<file path="config.mk">
export PLATFORM = asap7
export DESIGN_NAME = uart_rx
export DESIGN_NICKNAME = d
export VERILOG_FILES = /design/src/rtl/uart_pkg.sv /design/src/rtl/sync_2ff.sv /design/src/rtl/uart_rx.sv
export SDC_FILE = /design/constraint.sdc
export NUM_CORES = 1
export LEC_CHECK = 0
export BUFFER_PORTS_ARGS = -buffer_cell BUFx2_ASAP7_75t_R
export CAP_MARGIN = 20
export CORE_ASPECT_RATIO = 0.6
export CORE_MARGIN = 1
export CORE_UTILIZATION = 55
export CORNER = BC
export CTS_BUF_LIST = BUFx4_ASAP7_75t_R
export DETAILED_ROUTE_END_ITERATION = 8
export GPL_TIMING_DRIVEN = 0
export PLACE_DENSITY = 0.79
export SLEW_MARGIN = 0
export SYNTH_ARGS = -nofsm -noshare
export SYNTH_HDL_FRONTEND = slang
export SYNTH_SLANG_ARGS = --single-unit
</file>
<file path="constraint.sdc">
# times in ps, capacitances in fF
create_clock -name clk -period 190 [get_ports clk]
set_clock_uncertainty 15 [all_clocks]
set_input_delay 19 -clock clk [delete_from_list [all_inputs] [get_ports clk]]
set_output_delay 19 -clock clk [all_outputs]
set_load 10 [all_outputs]
</file>
<file path="src/rtl/uart_pkg.sv">
// Shared UART definitions: receiver state encodings and frame defaults used by rx, tx and baud generator.
// Pure constants and types; no logic, no latency, no flow control.
package uart_pkg;

  localparam int OVERSAMPLE_DEF = 16;
  localparam int DATA_BITS_DEF  = 8;

  localparam logic [1:0] ST_IDLE  = 2'd0;
  localparam logic [1:0] ST_START = 2'd1;
  localparam logic [1:0] ST_DATA  = 2'd2;
  localparam logic [1:0] ST_STOP  = 2'd3;

  typedef enum logic [1:0] {
    IDLE  = ST_IDLE,
    START = ST_START,
    DATA  = ST_DATA,
    STOP  = ST_STOP
  } rx_state_t;

endpackage

</file>
<file path="src/rtl/sync_2ff.sv">
// Two-flop synchronizer for a single asynchronous input; 2 clk latency, no backpressure.
// Both flops reset to RST_VAL so an idle-high line does not look like an edge after reset.
module sync_2ff #(
  parameter logic RST_VAL = 1'b1
) (
  input  logic clk,
  input  logic rst,
  input  logic i_d,
  output logic o_q
);

  logic r_meta;
  logic r_sync;

  always_ff @(posedge clk or posedge rst) begin
    if (rst) begin
      r_meta <= RST_VAL;
      r_sync <= RST_VAL;
    end else begin
      r_meta <= i_d;
      r_sync <= r_meta;
    end
  end

  assign o_q = r_sync;

endmodule

</file>
<file path="src/rtl/uart_rx.sv">
// 8N1 UART receiver with oversampled mid-bit sampling; byte/framing-error pulse one clk after the stop sample.
// No backpressure: data_out is held only until the next good frame overwrites it.
module uart_rx
  import uart_pkg::*;
#(
  parameter int OVERSAMPLE = OVERSAMPLE_DEF,
  parameter int DATA_BITS  = DATA_BITS_DEF
) (
  input  logic                 clk,
  input  logic                 rst,
  input  logic                 i_os_tick,
  input  logic                 i_rx,
  output logic [DATA_BITS-1:0] o_data_out,
  output logic                 o_data_valid,
  output logic                 o_frame_err,
  output logic                 o_busy
);

  localparam int TW = $clog2(OVERSAMPLE);
  localparam int BW = $clog2(DATA_BITS + 1);

  localparam logic [TW-1:0] TICK_MID  = TW'(OVERSAMPLE / 2 - 1);
  localparam logic [TW-1:0] TICK_LAST = TW'(OVERSAMPLE - 1);
  localparam logic [BW-1:0] BIT_FULL  = BW'(DATA_BITS);

  logic                 w_rx_s;
  logic                 r_rx_d;

  rx_state_t            r_state,      w_state_nxt;
  logic [TW-1:0]        r_tick_cnt,   w_tick_nxt;
  logic [BW-1:0]        r_bit_cnt,    w_bit_nxt;
  logic [BW-1:0]        w_bit_inc;
  logic [DATA_BITS-1:0] r_shift,      w_shift_nxt;
  logic [DATA_BITS-1:0] r_data_out,   w_dout_nxt;
  logic                 r_data_valid, w_valid_nxt;
  logic                 r_frame_err,  w_ferr_nxt;
  logic                 r_busy,       w_busy_nxt;

  sync_2ff #(.RST_VAL(1'b1)) u_rx_sync (
    .clk (clk),
    .rst (rst),
    .i_d (i_rx),
    .o_q (w_rx_s)
  );

  assign w_bit_inc = r_bit_cnt + 1'b1;

  always_ff @(posedge clk or posedge rst) begin
    if (rst) begin
      r_rx_d       <= 1'b1;
      r_state      <= IDLE;
      r_tick_cnt   <= '0;
      r_bit_cnt    <= '0;
      r_shift      <= '0;
      r_data_out   <= '0;
      r_data_valid <= 1'b0;
      r_frame_err  <= 1'b0;
      r_busy       <= 1'b0;
    end else begin
      r_rx_d       <= w_rx_s;
      r_state      <= w_state_nxt;
      r_tick_cnt   <= w_tick_nxt;
      r_bit_cnt    <= w_bit_nxt;
      r_shift      <= w_shift_nxt;
      r_data_out   <= w_dout_nxt;
      r_data_valid <= w_valid_nxt;
      r_frame_err  <= w_ferr_nxt;
      r_busy       <= w_busy_nxt;
    end
  end

  always_comb begin
    w_state_nxt = r_state;
    w_tick_nxt  = r_tick_cnt;
    w_bit_nxt   = r_bit_cnt;
    w_shift_nxt = r_shift;
    w_dout_nxt  = r_data_out;
    w_valid_nxt = 1'b0;
    w_ferr_nxt  = 1'b0;
    w_busy_nxt  = r_busy;

    case (r_state)
      // Edge-triggered so a line stuck low cannot start a stream of frames.
      IDLE: begin
        if (r_rx_d && !w_rx_s) begin
          w_tick_nxt  = '0;
          w_busy_nxt  = 1'b1;
          w_state_nxt = START;
        end
      end
      START: begin
        if (i_os_tick) begin
          if (r_tick_cnt == TICK_MID) begin
            w_tick_nxt = '0;
            if (!w_rx_s) begin
              w_bit_nxt   = '0;
              w_state_nxt = DATA;
            end else begin
              w_busy_nxt  = 1'b0;
              w_state_nxt = IDLE;
            end
          end else begin
            w_tick_nxt = r_tick_cnt + 1'b1;
          end
        end
      end
      DATA: begin
        if (i_os_tick) begin
          if (r_tick_cnt == TICK_LAST) begin
            w_tick_nxt  = '0;
            w_shift_nxt = {w_rx_s, r_shift[DATA_BITS-1:1]};
            if (w_bit_inc == BIT_FULL) begin
              w_bit_nxt   = '0;
              w_state_nxt = STOP;
            end else begin
              w_bit_nxt = w_bit_inc;
            end
          end else begin
            w_tick_nxt = r_tick_cnt + 1'b1;
          end
        end
      end
      STOP: begin
        if (i_os_tick) begin
          if (r_tick_cnt == TICK_LAST) begin
            w_tick_nxt  = '0;
            w_busy_nxt  = 1'b0;
            w_state_nxt = IDLE;
            if (w_rx_s) begin
              w_dout_nxt  = r_shift;
              w_valid_nxt = 1'b1;
            end else begin
              w_ferr_nxt = 1'b1;
            end
          end else begin
            w_tick_nxt = r_tick_cnt + 1'b1;
          end
        end
      end
      default: w_state_nxt = IDLE;
    endcase
  end

  assign o_data_out   = r_data_out;
  assign o_data_valid = r_data_valid;
  assign o_frame_err  = r_frame_err;
  assign o_busy       = r_busy;

endmodule

</file>
<file path="asap7_excerpts/config.mk">
# Some lines of asap7/config.mk
# A value set with ?= is a default, which the design's own settings replace.
export DONT_USE_CELLS          = *x1p*_ASAP7* *xp*_ASAP7*
export DONT_USE_CELLS          += SDF* ICG*
export PLACE_DENSITY ?= 0.60
export MIN_ROUTING_LAYER       ?= M2
export MIN_CLK_ROUTING_LAYER   ?= M4
export MAX_ROUTING_LAYER       ?= M7
</file>
<file path="asap7_excerpts/tech.lef">
# Some lines of asap7/lef/asap7_tech_1x_201209.lef
LAYER M2
  TYPE ROUTING ;
  DIRECTION HORIZONTAL ;
  WIDTH 0.018 ;
  PITCH 0.045 0.036 ;
END M2
LAYER M3
  TYPE ROUTING ;
  DIRECTION VERTICAL ;
  PITCH 0.036 ;
  WIDTH 0.018 ;
END M3
LAYER M4
  TYPE ROUTING ;
  DIRECTION HORIZONTAL ;
  PITCH 0.048 ;
  WIDTH 0.024 ;
END M4
LAYER M5
  TYPE ROUTING ;
  DIRECTION VERTICAL ;
  PITCH 0.048 ;
  WIDTH 0.024 ;
END M5
LAYER M6
  TYPE ROUTING ;
  DIRECTION HORIZONTAL ;
  PITCH 0.064 ;
  WIDTH 0.032 ;
END M6
LAYER M7
  TYPE ROUTING ;
  DIRECTION VERTICAL ;
  PITCH 0.064 ;
  WIDTH 0.032 ;
  TYPE ROUTING ;
  DIRECTION VERTICAL ;
END M7
# Some lines of asap7/lef/asap7sc7p5t_28_R_1x_220121a.lef
SITE asap7sc7p5t
  CLASS CORE ;
  SIZE 0.054 BY 0.270 ;
END asap7sc7p5t
</file>
<file path="asap7_excerpts/setRC.tcl">
# Some lines of asap7/setRC.tcl
# kohm/um and fF/um, for estimates until the routed wires are extracted.
set_layer_rc -layer M2 -resistance 4.62311E-02 -capacitance 1.84542E-01
set_layer_rc -layer M3 -resistance 3.63251E-02 -capacitance 1.53955E-01
set_layer_rc -layer M4 -resistance 2.03083E-02 -capacitance 1.89434E-01
set_layer_rc -layer M5 -resistance 1.93005E-02 -capacitance 1.71593E-01
set_layer_rc -layer M6 -resistance 1.18619E-02 -capacitance 1.76146E-01
set_layer_rc -layer M7 -resistance 1.25311E-02 -capacitance 1.47030E-01
set_wire_rc -signal -resistance 3.23151E-02 -capacitance 1.73323E-01
set_wire_rc -clock -resistance 5.13971E-02 -capacitance 1.44549E-01
</file>
<file path="asap7_excerpts/cells.lib">
/* Parts of the Liberty data used for synthesis and timing (excerpt, values as in the source).
   Cells: for some kinds of gate, the type with the most total area after synthesis of the first
   run. Some cells of the worst setup path after synthesis of the first run are included. Some of
   that path's arcs have their delay table, in full. Of an arc's conditions, only those that set its
   delay on the path are kept. The other tables are samples, cut to their first index points. Units
   and nominal conditions, the same in each file, are given once. Everything else is left out. */
/* asap7/lib/NLDM/asap7sc7p5t_AO_RVT_FF_nldm_211120.lib.gz */
library (asap7sc7p5t_AO_RVT_FF_nldm_211120) {
  delay_model : table_lookup;
  capacitive_load_unit (1,ff);
  leakage_power_unit : "1pW";
  time_unit : "1ps";
  voltage_unit : "1V";
  nom_temperature : 0;
  nom_voltage : 0.77;
  operating_conditions (PVT_0P77V_0C) {
    process : 1;
    temperature : 0;
    voltage : 0.77;
  }
  lu_table_template (delay_template_7x7_x1) {
    variable_1 : input_net_transition;
    variable_2 : total_output_net_capacitance;
  }
  power_lut_template (power_template_7x7_x1) {
    variable_1 : input_transition_time;
    variable_2 : total_output_net_capacitance;
  }
  cell (AOI21x1_ASAP7_75t_R) {
    area : 0.11664;
    leakage_power () {
      value : 80.7926;
    }
    pin (Y) {
      direction : output;
      function : "(!A1 * !B) + (!A2 * !B)";
      max_capacitance : 23.04;
      timing () {
        related_pin : "B";
        timing_sense : negative_unate;
        timing_type : combinational;
        when : "(A1 * !A2)";
        cell_rise (delay_template_7x7_x1) {
          index_1 ("5, 10, 20, 40, 80, 160, 320");
          index_2 ("0.36, 0.72, 1.44, 2.88, 5.76, 11.52, 23.04");
          values ( \
            "6.58224, 7.57425, 9.47029, 13.229, 20.5693, 35.1955, 64.3612", \
            "8.05003, 9.04459, 10.9626, 14.6989, 22.0752, 36.696, 65.8836", \
            "10.1169, 11.4443, 13.8547, 17.8818, 25.2913, 39.8242, 68.9943", \
            "12.9424, 14.6526, 17.8209, 23.0963, 31.6689, 46.3363, 75.462", \
            "16.785, 19.029, 23.0274, 29.9133, 41.2563, 59.0409, 88.1461", \
            "22.3696, 25.2988, 30.3598, 39.3327, 54.1722, 77.5126, 113.554", \
            "30.5717, 34.2711, 40.972, 52.4448, 71.599, 102.22, 149.492" \
          );
        }
      }
      internal_power () {
        related_pin : "B";
        when : "(!A1 * !A2)";
        rise_power (power_template_7x7_x1) {
          index_1 ("5, 10, 20");
          index_2 ("0.36, 0.72");
          values ( \
            "0.3248, 0.329582", \
            "0.319334, 0.321987", \
            "0.323579, 0.324528" \
          );
        }
      }
    }
    pin (A1) {
      direction : input;
      capacitance : 1.23979;
    }
    pin (A2) {
      direction : input;
      capacitance : 1.08977;
    }
    pin (B) {
      direction : input;
      capacitance : 1.24162;
    }
  }
}
/* asap7/lib/NLDM/asap7sc7p5t_SIMPLE_RVT_FF_nldm_211120.lib.gz */
library (asap7sc7p5t_SIMPLE_RVT_FF_nldm_250407) {
  lu_table_template (delay_template_7x7) {
    variable_1 : input_net_transition;
    variable_2 : total_output_net_capacitance;
  }
  cell (AND2x2_ASAP7_75t_R) {
    area : 0.08748;
    cell_leakage_power : 91.3895;
    leakage_power () {
      value : 91.3895;
    }
    pin (Y) {
      direction : output;
      function : "(A * B)";
      max_capacitance : 92.16;
      timing () {
        related_pin : "B";
        timing_sense : positive_unate;
        timing_type : combinational;
        cell_fall (delay_template_7x7) {
          index_1 ("5, 10, 20, 40, 80, 160, 320");
          index_2 ("1.44, 2.88, 5.76, 11.52, 23.04, 46.08, 92.16");
          values ( \
            "13.9294, 16.1726, 19.993, 26.9498, 40.448, 67.2566, 120.767", \
            "15.5715, 17.8149, 21.6388, 28.6146, 42.1023, 68.8939, 122.448", \
            "18.7696, 20.9977, 24.8384, 31.8057, 45.2973, 72.1149, 125.675", \
            "23.5796, 25.9486, 29.8863, 36.932, 50.426, 77.243, 130.764", \
            "30.38, 32.9329, 37.0757, 44.2087, 57.7727, 84.57, 138.107", \
            "40.1348, 43.0062, 47.404, 54.7516, 68.3536, 95.1079, 148.678", \
            "54.5025, 57.6843, 62.6229, 70.5026, 84.3015, 110.899, 164.382" \
          );
        }
      }
    }
    pin (A) {
      direction : input;
      capacitance : 0.565527;
    }
    pin (B) {
      direction : input;
      capacitance : 0.577011;
    }
  }
  cell (OR4x1_ASAP7_75t_R) {
    area : 0.10206;
    pin (Y) {
      direction : output;
      function : "(A) + (B) + (C) + (D)";
      max_capacitance : 46.08;
      timing () {
        related_pin : "A";
        timing_sense : positive_unate;
        timing_type : combinational;
        cell_fall (delay_template_7x7) {
          index_1 ("5, 10, 20, 40, 80, 160, 320");
          index_2 ("0.72, 1.44, 2.88, 5.76, 11.52, 23.04, 46.08");
          values ( \
            "21.6998, 24.5747, 29.284, 37.2037, 51.3206, 78.2612, 131.569", \
            "22.7491, 25.6279, 30.3266, 38.2458, 52.3677, 79.3021, 132.608", \
            "25.4538, 28.3186, 33.0125, 40.9382, 55.0602, 81.9959, 135.314", \
            "30.3312, 33.297, 38.0753, 46.0905, 60.2347, 87.1943, 140.498", \
            "37.6556, 40.5978, 45.3613, 53.4889, 67.9403, 95.1434, 148.431", \
            "48.9856, 52.0806, 56.9736, 65.1252, 79.5009, 106.748, 160.398", \
            "67.2928, 70.6477, 75.931, 84.2752, 98.6505, 125.812, 179.486" \
          );
        }
      }
    }
    pin (A) {
      direction : input;
      capacitance : 0.65693;
    }
    pin (B) {
      direction : input;
      capacitance : 0.613645;
    }
    pin (C) {
      direction : input;
      capacitance : 0.612334;
    }
    pin (D) {
      direction : input;
      capacitance : 0.630443;
    }
  }
}
/* asap7/lib/NLDM/asap7sc7p5t_SEQ_RVT_FF_nldm_220123.lib */
library (asap7sc7p5t_SEQ_RVT_FF_nldm_220123) {
  power_lut_template (passive_power_template_7x1) {
    variable_1 : input_transition_time;
  }
  cell (DFFASRHQNx1_ASAP7_75t_R) {
    area : 0.37908;
    leakage_power () {
      value : 190.671;
    }
    pin (QN) {
      direction : output;
      function : "IQN";
      max_capacitance : 46.08;
    }
    pin (CLK) {
      direction : input;
      capacitance : 0.503152;
      internal_power () {
        when : "(!D * !RESETN * !SETN * !QN)";
        rise_power (passive_power_template_7x1) {
          index_1 ("5, 10, 20");
          values ( \
            "0.3345, 0.32966, 0.324972" \
          );
        }
      }
    }
    pin (D) {
      direction : input;
      capacitance : 0.623429;
    }
    pin (RESETN) {
      direction : input;
      capacitance : 0.802909;
    }
    pin (SETN) {
      direction : input;
      capacitance : 1.16446;
    }
    ff (IQN,IQNN) {
      clear : "!SETN";
      clocked_on : "CLK";
      next_state : "!D";
      preset : "!RESETN";
    }
  }
}
</file>
; ---- Word level (Yosys, flattened, before mapping)
; Cells that the tools add are included.
[op_classes]
mux = 38
n_eq_ne = 17
n_reduce_logical = 12
add_sub_neg = 2
[op_table]
columns = op, n
row1 = 4-bit two-way mux, 11
row2 = 2-bit two-way mux, 9
row3 = 2-bit != test (second input constant), 9
row4 = 1-bit two-way mux, 14
row5 = 4-bit case mux with 3 select lines, 1
row6 = 4-bit by 1-bit adder with 4-bit output (second input constant), 2
row7 = 4-bit equality test (second input constant), 2
row8 = 2-bit case mux with 4 select lines, 1
row9 = 4-bit case mux with 2 select lines, 1
row10 = 8-bit AND reduction, 1
row11 = 7-bit AND reduction, 1
row12 = 3-bit AND reduction, 2
row13 = 6-bit AND reduction, 1
row14 = 2-bit equality test (second input constant), 2
row15 = 4-bit by 3-bit equality test with 1-bit output (second input constant), 1
row16 = 2-bit by 1-bit != test with 1-bit output (second input constant), 2
row17 = 4-bit AND reduction, 1
row18 = 1-bit case mux with 3 select lines, 1
row19 = 3-bit nonzero test, 1
row20 = 2-bit by 1-bit equality test with 1-bit output (second input constant), 1
row21 = 2-bit zero test, 1
row22 = 2-bit nonzero test, 1
row23 = 2-bit OR reduction, 1
row24 = 1-bit logical AND, 1
row25 = 1-bit zero test, 1
[word_totals]
word_cells = 80
inputBits = 4
ff_bits = 32
out_inout_bits = 11

; ---- Depth between registers and ports, before layout
; Gate-level depths: netlist of the first run.
[logic_depth]
depth_word = 6
mapped_depth = 6
depth_no_buf = 4

; ---- Cells and area by module
; Synthesis of the first run repeated with hierarchy kept, for this count alone.
[unflattened]
cells_unflattened = 140
hier_area_um2 = 21.885
[by_module_without_submodules]
columns = mod, n_inst, seq_area_each_um2, cells_per_inst, area_each_um2
row1 = uart_rx, 1, 11.372, 134, 20.864
row2 = sync_2ff, 1, 0.758, 6, 1.021

; ---- Least setup slack after synthesis of the first run
; No wires, ideal clock.
[synth_path]
path_type = reg2reg
from = reg r_tick_cnt[3]
to = reg r_data_out[1] (netlist: o_data_out[1])
stages_incl_launch_ff = 6
t_arrival_ps = 162.0
required_ps = 159.9
synth_period_minus_slack_ps = 192.1
setup_ps = 15.1
setup_slack_ps = -2.1
n_path_buf = 1
cell_sequence = DFFASRHQNx1 -> OR4x1 -> OR5x1 -> BUFx6f -> AND2x2 -> AOI21x1
[synth_between]
elab_chain_len = 2
[synth_rtl]
columns = item, line
row1 = from (decl), uart_rx.sv:30  ; logic [TW-1:0] r_tick_cnt, w_tick_nxt;
row2 = from (signal assigned), uart_rx.sv:62  ; r_tick_cnt <= w_tick_nxt;
row3 = 4-bit equality test, uart_rx.sv:125  ; if (r_tick_cnt == TICK_LAST) begin
row4 = 4-bit AND reduction (no line), n/a
row5 = to (signal assigned), uart_rx.sv:65  ; r_data_out <= w_dout_nxt;
row6 = to (decl), uart_rx.sv:34  ; logic [DATA_BITS-1:0] r_data_out, w_dout_nxt;
; No other way between the ends.
; A chain may end at the register's enable or synchronous reset.

; ---- Final worst setup path of the first run
[layout_path]
from = reg r_tick_cnt[2]
to = reg r_data_out[7] (netlist: o_data_out[7])
; Same word-level chain as after synthesis.

; ---- Use of the excerpt's cells after synthesis of the first run
[synth_cells_by_type]
columns = lib_cell, n, area_um2
row1 = DFFASRHQNx1, 32, 12.131
row2 = AOI21x1, 18, 2.100
row3 = AND2x2, 22, 1.925
row4 = OR4x1, 3, 0.306
row5 = types not in the excerpt (24), 74, 6.153
row6 = total, 149, 22.614

; ---- Worst setup path after synthesis of the first run, arc by arc
; No wires, ideal clock.
[synth_path_start]
path_type = reg2reg
launch_clk_at_ps = 0.0
[synth_path_arcs]
columns = lib_cell, pins, edge_in_out, input_transition_ps, load_fF, arc_delay_ps
row1 = DFFASRHQNx1, CLK to QN, rise to fall, 0.0, 4.96, 52.2
row2 = OR4x1, A to Y, fall to fall, 36.7, 1.82, 33.7
row3 = OR5x1, E to Y, fall to fall, 16.0, 1.33, 35.9
row4 = BUFx6f, A to Y, fall to fall, 14.7, 7.21, 17.1
row5 = AND2x2, B to Y, fall to fall, 9.7, 1.24, 15.2
row6 = AOI21x1, B to Y, fall to rise, 7.0, 0.62, 7.9
[synth_path_end]
t_arrival_ps = 162.0
required_ps = 159.9
setup_slack_ps = -2.1

==> metrics.yaml, run 1 <==
yosys_warnings: 1
globalRouteOverflowTotal: 0
hold_start: "i_os_tick"
grtUsageTotal_pct: 7.11
diodes: 0
grt_pass1_vias: 1428
numClockSinks: 32
ff2ff_path_depth: 5
core_area_um2: 39.9
pre_cts_ws_ps: -8.80
cp.required_ps: 201
worstPathArrival_ps: 202
start_util_pct: 56.7
cts_tree: "done"
routed_wl_um: 378
hold_end: "r_tick_cnt[3]$_DFFE_PP0P_"
max_clock_freq_mhz: 5260
avgRoutedWirePerCell_um: 1.52
hold_viol_final: 0
worstMarginPinSlew_ps: 204
powerDensity_nw_per_um2: 28300
whs_ps: 6.06
start_kind: "flip-flop"
dr.first_iter.drc_count: 53
rsz0062_at_grt: "yes"
drcViolationCount: 0
r2r_slack_ps: -0.1
min_period_over_period_pct: 100
timing.final.ws_setup_ps: -0.125
cts-buffers-inserted: 5
clockBufferDepth: 2
nets: 216
fill_cells: 206
outcome: "complete, but fails checks"
yosys_register_bits: 32
dieArea_um2: 71.6
num_vias: 1506
r2r-start: "r_tick_cnt[2]$_DFFE_PP0P_"
grt_start_max_net_pins: 33
cts.root.buffer_cell: "BUFx4"
drv_slew: 0
fin_area_um2: 27.9
mappedNetlistArea_um2: 22.6
insertion_delay_ps: 40
setup_viol: 1
peakVddDrop_uv: 8420
die_h_um: 6.97
dpl.hpwl_um: 272
synth.avg_cell_area_um2: 0.152
clkTransAtPathRegs_ps: 15
gp_congestion: 0.492
yosysUniqueCellTypes: 28
end_kind: "flip-flop"
slew_headroom_pct: 36.2
cts_max_level: 2
max_cap_violations: 0
design.portCount: 15
stdcell_count: 249
worstPathMaxFanout: 9
holdPathStages: 5
port_buffers: 14
synth_seq_area_share_pct: 53.6
syn2layout_area_growth_pct: 23.6
ant_nets: 0
grt_pass1_wl_um: 653
final_cell_mix: "DFFASRHQNx1, TIEHIx1, INVx1, AND2x2, BUFx2"
chipWidth_um: 10.3
hold_class: "input pin to flip-flop"
worstSetupPathType: "flip-flop to flip-flop"
firstDrtPassIters: 3
leakage_nw: 14.9
vias_per_cell: 6.05
period_needed_ps: 190
row_count: 18
dp_cells: 230
syn_inst: 149
violations: "negative setup slack"
dpl_cell_area_um2: 26.0
rr_endpoint: "o_data_out[7]$_DFFE_PP0P_"
drive_gt1_share_pct: 32.9
[flip-flops by register name, indices dropped and copies added (netlist names)]
name and cells:
r_bit_cnt 4, r_rx_d 1, r_tick_cnt 4, u_rx_sync.o_q 1, o_data_out 8, r_state 2
o_busy 1, r_shift 8, u_rx_sync.r_meta 1, o_data_valid 1, o_frame_err 1
[how the worst max path moves through the flow]
stage,start,end,slack (ps),cells past startpoint
after floorplan,r_tick_cnt[3]$_DFFE_PP0P_,r_shift[7]$_DFFE_PP0P_,0.2,5
after global placement,r_tick_cnt[3]$_DFFE_PP0P_,r_shift[7]$_DFFE_PP0P_,-8,5
after detailed placement,r_tick_cnt[3]$_DFFE_PP0P_,r_shift[7]$_DFFE_PP0P_,-9,5
after CTS,r_tick_cnt[2]$_DFFE_PP0P_,r_shift[7]$_DFFE_PP0P_,0.3,5
after global routing,r_tick_cnt[2]$_DFFE_PP0P_,o_data_out[7]$_DFFE_PP0P_,-3,5
final,r_tick_cnt[2]$_DFFE_PP0P_,o_data_out[7]$_DFFE_PP0P_,-0.1,5
[worst max-delay path, cell delays in order (launching register included)]
cell	delay, ps
DFFASRHQNx1	51
OR4x1	34
OR5x1	31
BUFx6f	18
AND2x2	16
AOI21x1	9
[metrics by stage]
step / TNS [ps] / util, % / power (mW)
2_1_floorplan: 0 / - / 0.549
6_report: -0.125 / 70.1 / 0.790
3_5_place_dp: -68.5 / 65.3 / 0.582
5_1_grt: -20.3 / 70.1 / 0.816
3_3_place_gp: -54.4 / 65.3 / 0.573
4_1_cts: 0 / 69.9 / 0.788
[layout make-up]
class | count | area (µm²) | area share (%)
plain buffers | 5 | 0.598 | 2.14
clock buffers | 7 | 0.714 | 2.56
clock inverters | 1 | 0.0583 | 0.209
inverters | 28 | 1.28 | 4.59
multi-input cells | 83 | 8.81 | 31.5
flip-flops and latches | 32 | 12.1 | 43.4
well taps | 36 | 1.05 | 3.76
tie cells | 32 | 1.40 | 5.01
repair buffers | 25 | 1.91 | 6.83
[cell usage after synthesis]
library cell	instances	area (µm²)
AOI211x1	2	0.350
AND2x2	22	1.92
NOR2x1	5	0.437
OR5x1	1	0.117
AO21x1	3	0.262
AND4x1	2	0.204
AND3x1	7	0.612
AOI21x1	18	2.10
OA21x2	3	0.306
BUFx6f	2	0.292
AO32x1	2	0.233
INVx4	1	0.0875
AO221x1	2	0.292
BUFx2	1	0.0729
OR3x1	1	0.0875
OA211x2	1	0.117
OR2x2	1	0.0875
TIEHIx1	1	0.0437
DFFASRHQNx1	32	12.1
XNOR2x2	1	0.160
NOR3x1	1	0.160
OR4x1	3	0.306
AND5x1	2	0.233
BUFx3	2	0.175
OAI21x1	2	0.233
NAND2x1	3	0.262
INVx1	27	1.18
OA22x2	1	0.146
[timing repair]
action                                 4_1_cts  5_1_grt
setup endpoints to repair                   12        9
pin swaps                                    0        2
endpoints found under the hold margin        4        0
resized for setup                            2        2
setup buffers                                6        0
hold buffers                                 5        0
[kinds of logic after synthesis]
kind of cell	count (synthesis)	share of synthesized area (%)
xor+xnor	1	0.709
other cells	1	0.193
buf+inv	33	7.99
flops	32	53.6
compound gates	34	17.9
simple gates	48	19.6
[report_power, final]
part / internal, mW / switching [mW] / leakage, nW
registers: 0.278 / 0.0443 / 3.85
clock network: 0.0892 / 0.0825 / 0.565
logic: 0.132 / 0.165 / 10.5
total: 0.499 / 0.292 / 14.9
[layer usage]
metal / GRT usage (%) / vias up / routed length, µm
M7: 0 / - / 0
M6: 0 / 0 / 0
M5: 2.22 / 0 / 9
M4: 2.88 / 12 / 34
M3: 13.9 / 80 / 184
M2: 16.0 / 834 / 150
M1: - / 580 / -
(Power assumes the default switching activity.)
==> run 2, diff against run 1 <==
--- a/config.mk
+++ b/config.mk
@@ -5,6 +5,7 @@
 export SDC_FILE = /design/constraint.sdc
 export NUM_CORES = 1
 export LEC_CHECK = 0
+export ABC_AREA = 1
 export BUFFER_PORTS_ARGS = -buffer_cell BUFx2_ASAP7_75t_R
 export CAP_MARGIN = 20
 export CORE_ASPECT_RATIO = 0.6
==> metrics.yaml, run 2 <==
syn_inst: 175  # was 149
grt_start_max_net_pins: 33  # unchanged
yosysMostFrequentCell: "INVx1"  # was DFFASRHQNx1
hold_viol_final: 0  # unchanged
peakVddDrop_uv: 9130  # was 8420 µV
yosysUniqueCellTypes: 24  # was 28
max_cap_violations: 0  # unchanged
ant_nets: 0  # unchanged
period_needed_ps: 188  # was 190 ps
ys_async_sr_fraction_pct: 100  # unchanged
globalRouteOverflowTotal: 0  # unchanged
clockBufferDepth: 2  # unchanged
design.portCount: 15  # unchanged
dr.first_iter.drc_count: 11  # was 53
diodes: 0  # unchanged
cp_top_family: "simple AND/OR/NAND/NOR gates"  # unchanged
vias_per_cell: 5.67  # was 6.05
r2r-start: "r_tick_cnt[1]$_DFFE_PP0P_"  # was r_tick_cnt[2]$_DFFE_PP0P_
chipWidth_um: 10.7  # was 10.3 µm
row_count: 18  # unchanged
mappedNetlistArea_um2: 24.8  # was 22.6 µm²
gp_congestion: 0.538  # was 0.492
crit_buf_inv: 1  # unchanged
grtUsageTotal_pct: 7.24  # was 7.11%
avgRoutedWirePerCell_um: 1.43  # was 1.52 µm
core_area_um2: 42.0  # was 39.9 µm²
numClockSinks: 32  # unchanged
worstPathMaxFanout: 9  # unchanged
yosys_warnings: 1  # unchanged
worstMarginPinSlew_ps: 195  # was 204 ps
synthFlopType: "DFFASRHQNx1"  # unchanged
ff2ff_path_depth: 7  # was 5
cts_tree: "done"  # unchanged
final_cell_mix: "INVx1, DFFASRHQNx1, TIEHIx1, BUFx3, BUFx2"  # was DFFASRHQNx1, TIEHIx1, INVx1, AND2x2, BUFx2
pre_cts_ws_ps: -21.4  # was -8.80 ps
cts.root.buffer_cell: "BUFx4"  # unchanged
routed_wl_um: 427  # was 378 µm
totalPowerFinal_mw: 1.18  # was 0.790 mW
crit_path_cell_trace: "NOR2x2 > NAND2x2 > NOR2x2 > AND2x4 > BUFx12f > NAND2x2 > OA21x2"  # was OR4x1 > OR5x1 > BUFx6f > AND2x2 > AOI21x1
num_vias: 1691  # was 1506
yosys_register_bits: 32  # unchanged
yosys-top-cells-count: "INVx1, DFFASRHQNx1, NOR2x1"  # was DFFASRHQNx1, INVx1, AND2x2
fin_area_um2: 32.7  # was 27.9 µm²
min_period_over_period_pct: 99.0  # was 100%
die_h_um: 7.20  # was 6.97 µm
dieArea_um2: 76.9  # was 71.6 µm²
setup_viol: 0  # was 1
rr_endpoint: "o_data_out[7]$_DFFE_PP0P_"  # unchanged
synth.avg_cell_area_um2: 0.142  # was 0.152 µm²
hold_start: "i_os_tick"  # unchanged
cp_slowest_cell: "DFFASRHQNx1"  # unchanged
layout_commonest_cell: "INVx1"
start_util_pct: 59.1  # was 56.7%
synth_area_leaders: "DFFASRHQNx1, NOR2x1, INVx1"  # was DFFASRHQNx1, AOI21x1, AND2x2
nets: 265  # was 216
drv_slew: 0  # unchanged
synthDominantCellAreaShare_pct: 48.9  # was 53.6%
cts-buffers-inserted: 5  # unchanged
synth_comb_area_leader: "simple AND/OR/NAND/NOR gates"  # unchanged
hold_class: "input pin to flip-flop"  # unchanged
outcome: "finished, final reports clean"  # was complete, but fails checks
synth_xor_area_share_pct: 0  # was 0.709%
drive_gt1_share_pct: 34.0  # was 32.9%
dpl_cell_area_um2: 28.5  # was 26.0 µm²
worstPathArrival_ps: 201  # was 202 ps
syn2layout_area_growth_pct: 31.6  # was 23.6%
powerDensity_nw_per_um2: 36100  # was 28300 nW/µm²
wl_m3_um: 204  # was 184 µm
insertion_delay_ps: 41  # was 40 ps
drcViolationCount: 0  # unchanged
synth-simple-area-share_pct: 24.7  # was 19.6%
dpl.hpwl_um: 288  # was 272 µm
grt_pass1_wl_um: 693  # was 653 µm
r2r_slack_ps: 2  # was -0.1 ps
slew_headroom_pct: 39.0  # was 36.2%
synth_compound_gate_area_share_pct: 16.3  # was 17.9%
max_stage_delay_ps: 49  # was 51 ps
m4WireLength_um: 47  # was 34 µm
grt_pass1_vias: 1562  # was 1428
end_kind: "flip-flop"  # unchanged
m2_length_um: 166  # was 150 µm
synth_top_area_cell: "DFFASRHQNx1"  # unchanged
cts_max_level: 2  # unchanged
holdPathStages: 5  # unchanged
clkTransAtPathRegs_ps: 15  # about the same
start_kind: "flip-flop"  # unchanged
hold_end: "r_tick_cnt[0]$_DFFE_PP0P_"  # was r_tick_cnt[3]$_DFFE_PP0P_
synth_fa_ha_area_share_pct: 0  # unchanged
synth_seq_area_share_pct: 48.9  # was 53.6%
worstSetupPathType: "flip-flop to flip-flop"  # unchanged
max_clock_freq_mhz: 5320  # was 5260 MHz
port_buffers: 14  # unchanged
firstDrtPassIters: 3  # unchanged
leakage_nw: 18.0  # was 14.9 nW
timing.final.ws_setup_ps: 1.87  # was -0.125 ps
cp.required_ps: 202  # was 201 ps
whs_ps: 6.07  # was 6.06 ps
-- run 2: power breakdown --
| part | switching, mW | leakage, nW | total (mW) | internal (mW) |
|---|---|---|---|---|
| combinational | 0.369 | 13.8 | 0.634 | 0.265 |
| sequential | 0.0651 | 3.61 | 0.370 | 0.305 |
| clock | 0.0854 | 0.565 | 0.175 | 0.0893 |
-- run 2: worst min-delay path: cells and delay by family --
kind	cells	cell delay, ps
and+or+nand+nor	1	9
buffers and inverters	3	38
AOI/OAI and AO/OA	1	8
-- run 2: worst max-delay path by stage --
stage	startpoint	to	slack (ps)	cells after the start
detailed placement	r_state[0]$_DFFE_PP0P_	r_bit_cnt[3]$_DFFE_PP0P_	-21	6
global placement	r_state[0]$_DFFE_PP0P_	o_data_out[7]$_DFFE_PP0P_	-19	7
global route	r_tick_cnt[1]$_DFFE_PP0P_	o_data_out[7]$_DFFE_PP0P_	-2	7
CTS	r_state[0]$_DFFE_PP0P_	r_bit_cnt[3]$_DFFE_PP0P_	1	6
floorplan	r_state[0]$_DFFE_PP0P_	o_data_out[7]$_DFFE_PP0P_	-9	7
finish	r_tick_cnt[1]$_DFFE_PP0P_	o_data_out[7]$_DFFE_PP0P_	2	7
-- run 2: what timing repair did --
action                                  CTS  global route
pin swaps                                 6             6
hold endpoints to repair                  4             0
setup buffers                            12            17
endpoints found under the setup margin   24            14
hold buffers                              6             0
gates resized for setup                   2             7
-- run 2: routing by layer --
metal  vias up  GRT usage [%]  part of all wire, %
M7           -              0                    0
M6           0              0                    0
M5           0           1.79                  2.1
M4          14           3.95                   11
M3         101           13.0                   48
M2         908           17.0                   39
M1         668              -                    -
-- run 2: through the flow --
stage          TNS, ps  instances  util, %
2_1_floorplan    -25.0        206        -
3_3_place_gp      -232        256     67.8
3_5_place_dp      -271        256     67.8
4_1_cts              0        282     73.8
5_1_grt          -4.25        298     77.8
6_report             0        298     77.8
-- run 2: area by class of cell --
class / instances / area [µm²]
multi-input combinational: 97 / 10.5
tie: 32 / 1.40
clock buffer: 7 / 0.714
tap: 36 / 1.05
inverter: 41 / 1.92
sequential: 32 / 12.1
clock inverter: 1 / 0.0583
timing repair buffer: 49 / 4.34
buffer: 3 / 0.525
fill: 192 / 9.32
-- run 2: cells by family after synthesis --
group | Yosys count
DFF | 32
AOI/OAI and AO/OA | 39
and+or+nand+nor | 58
buffers and inverters | 45
other | 1
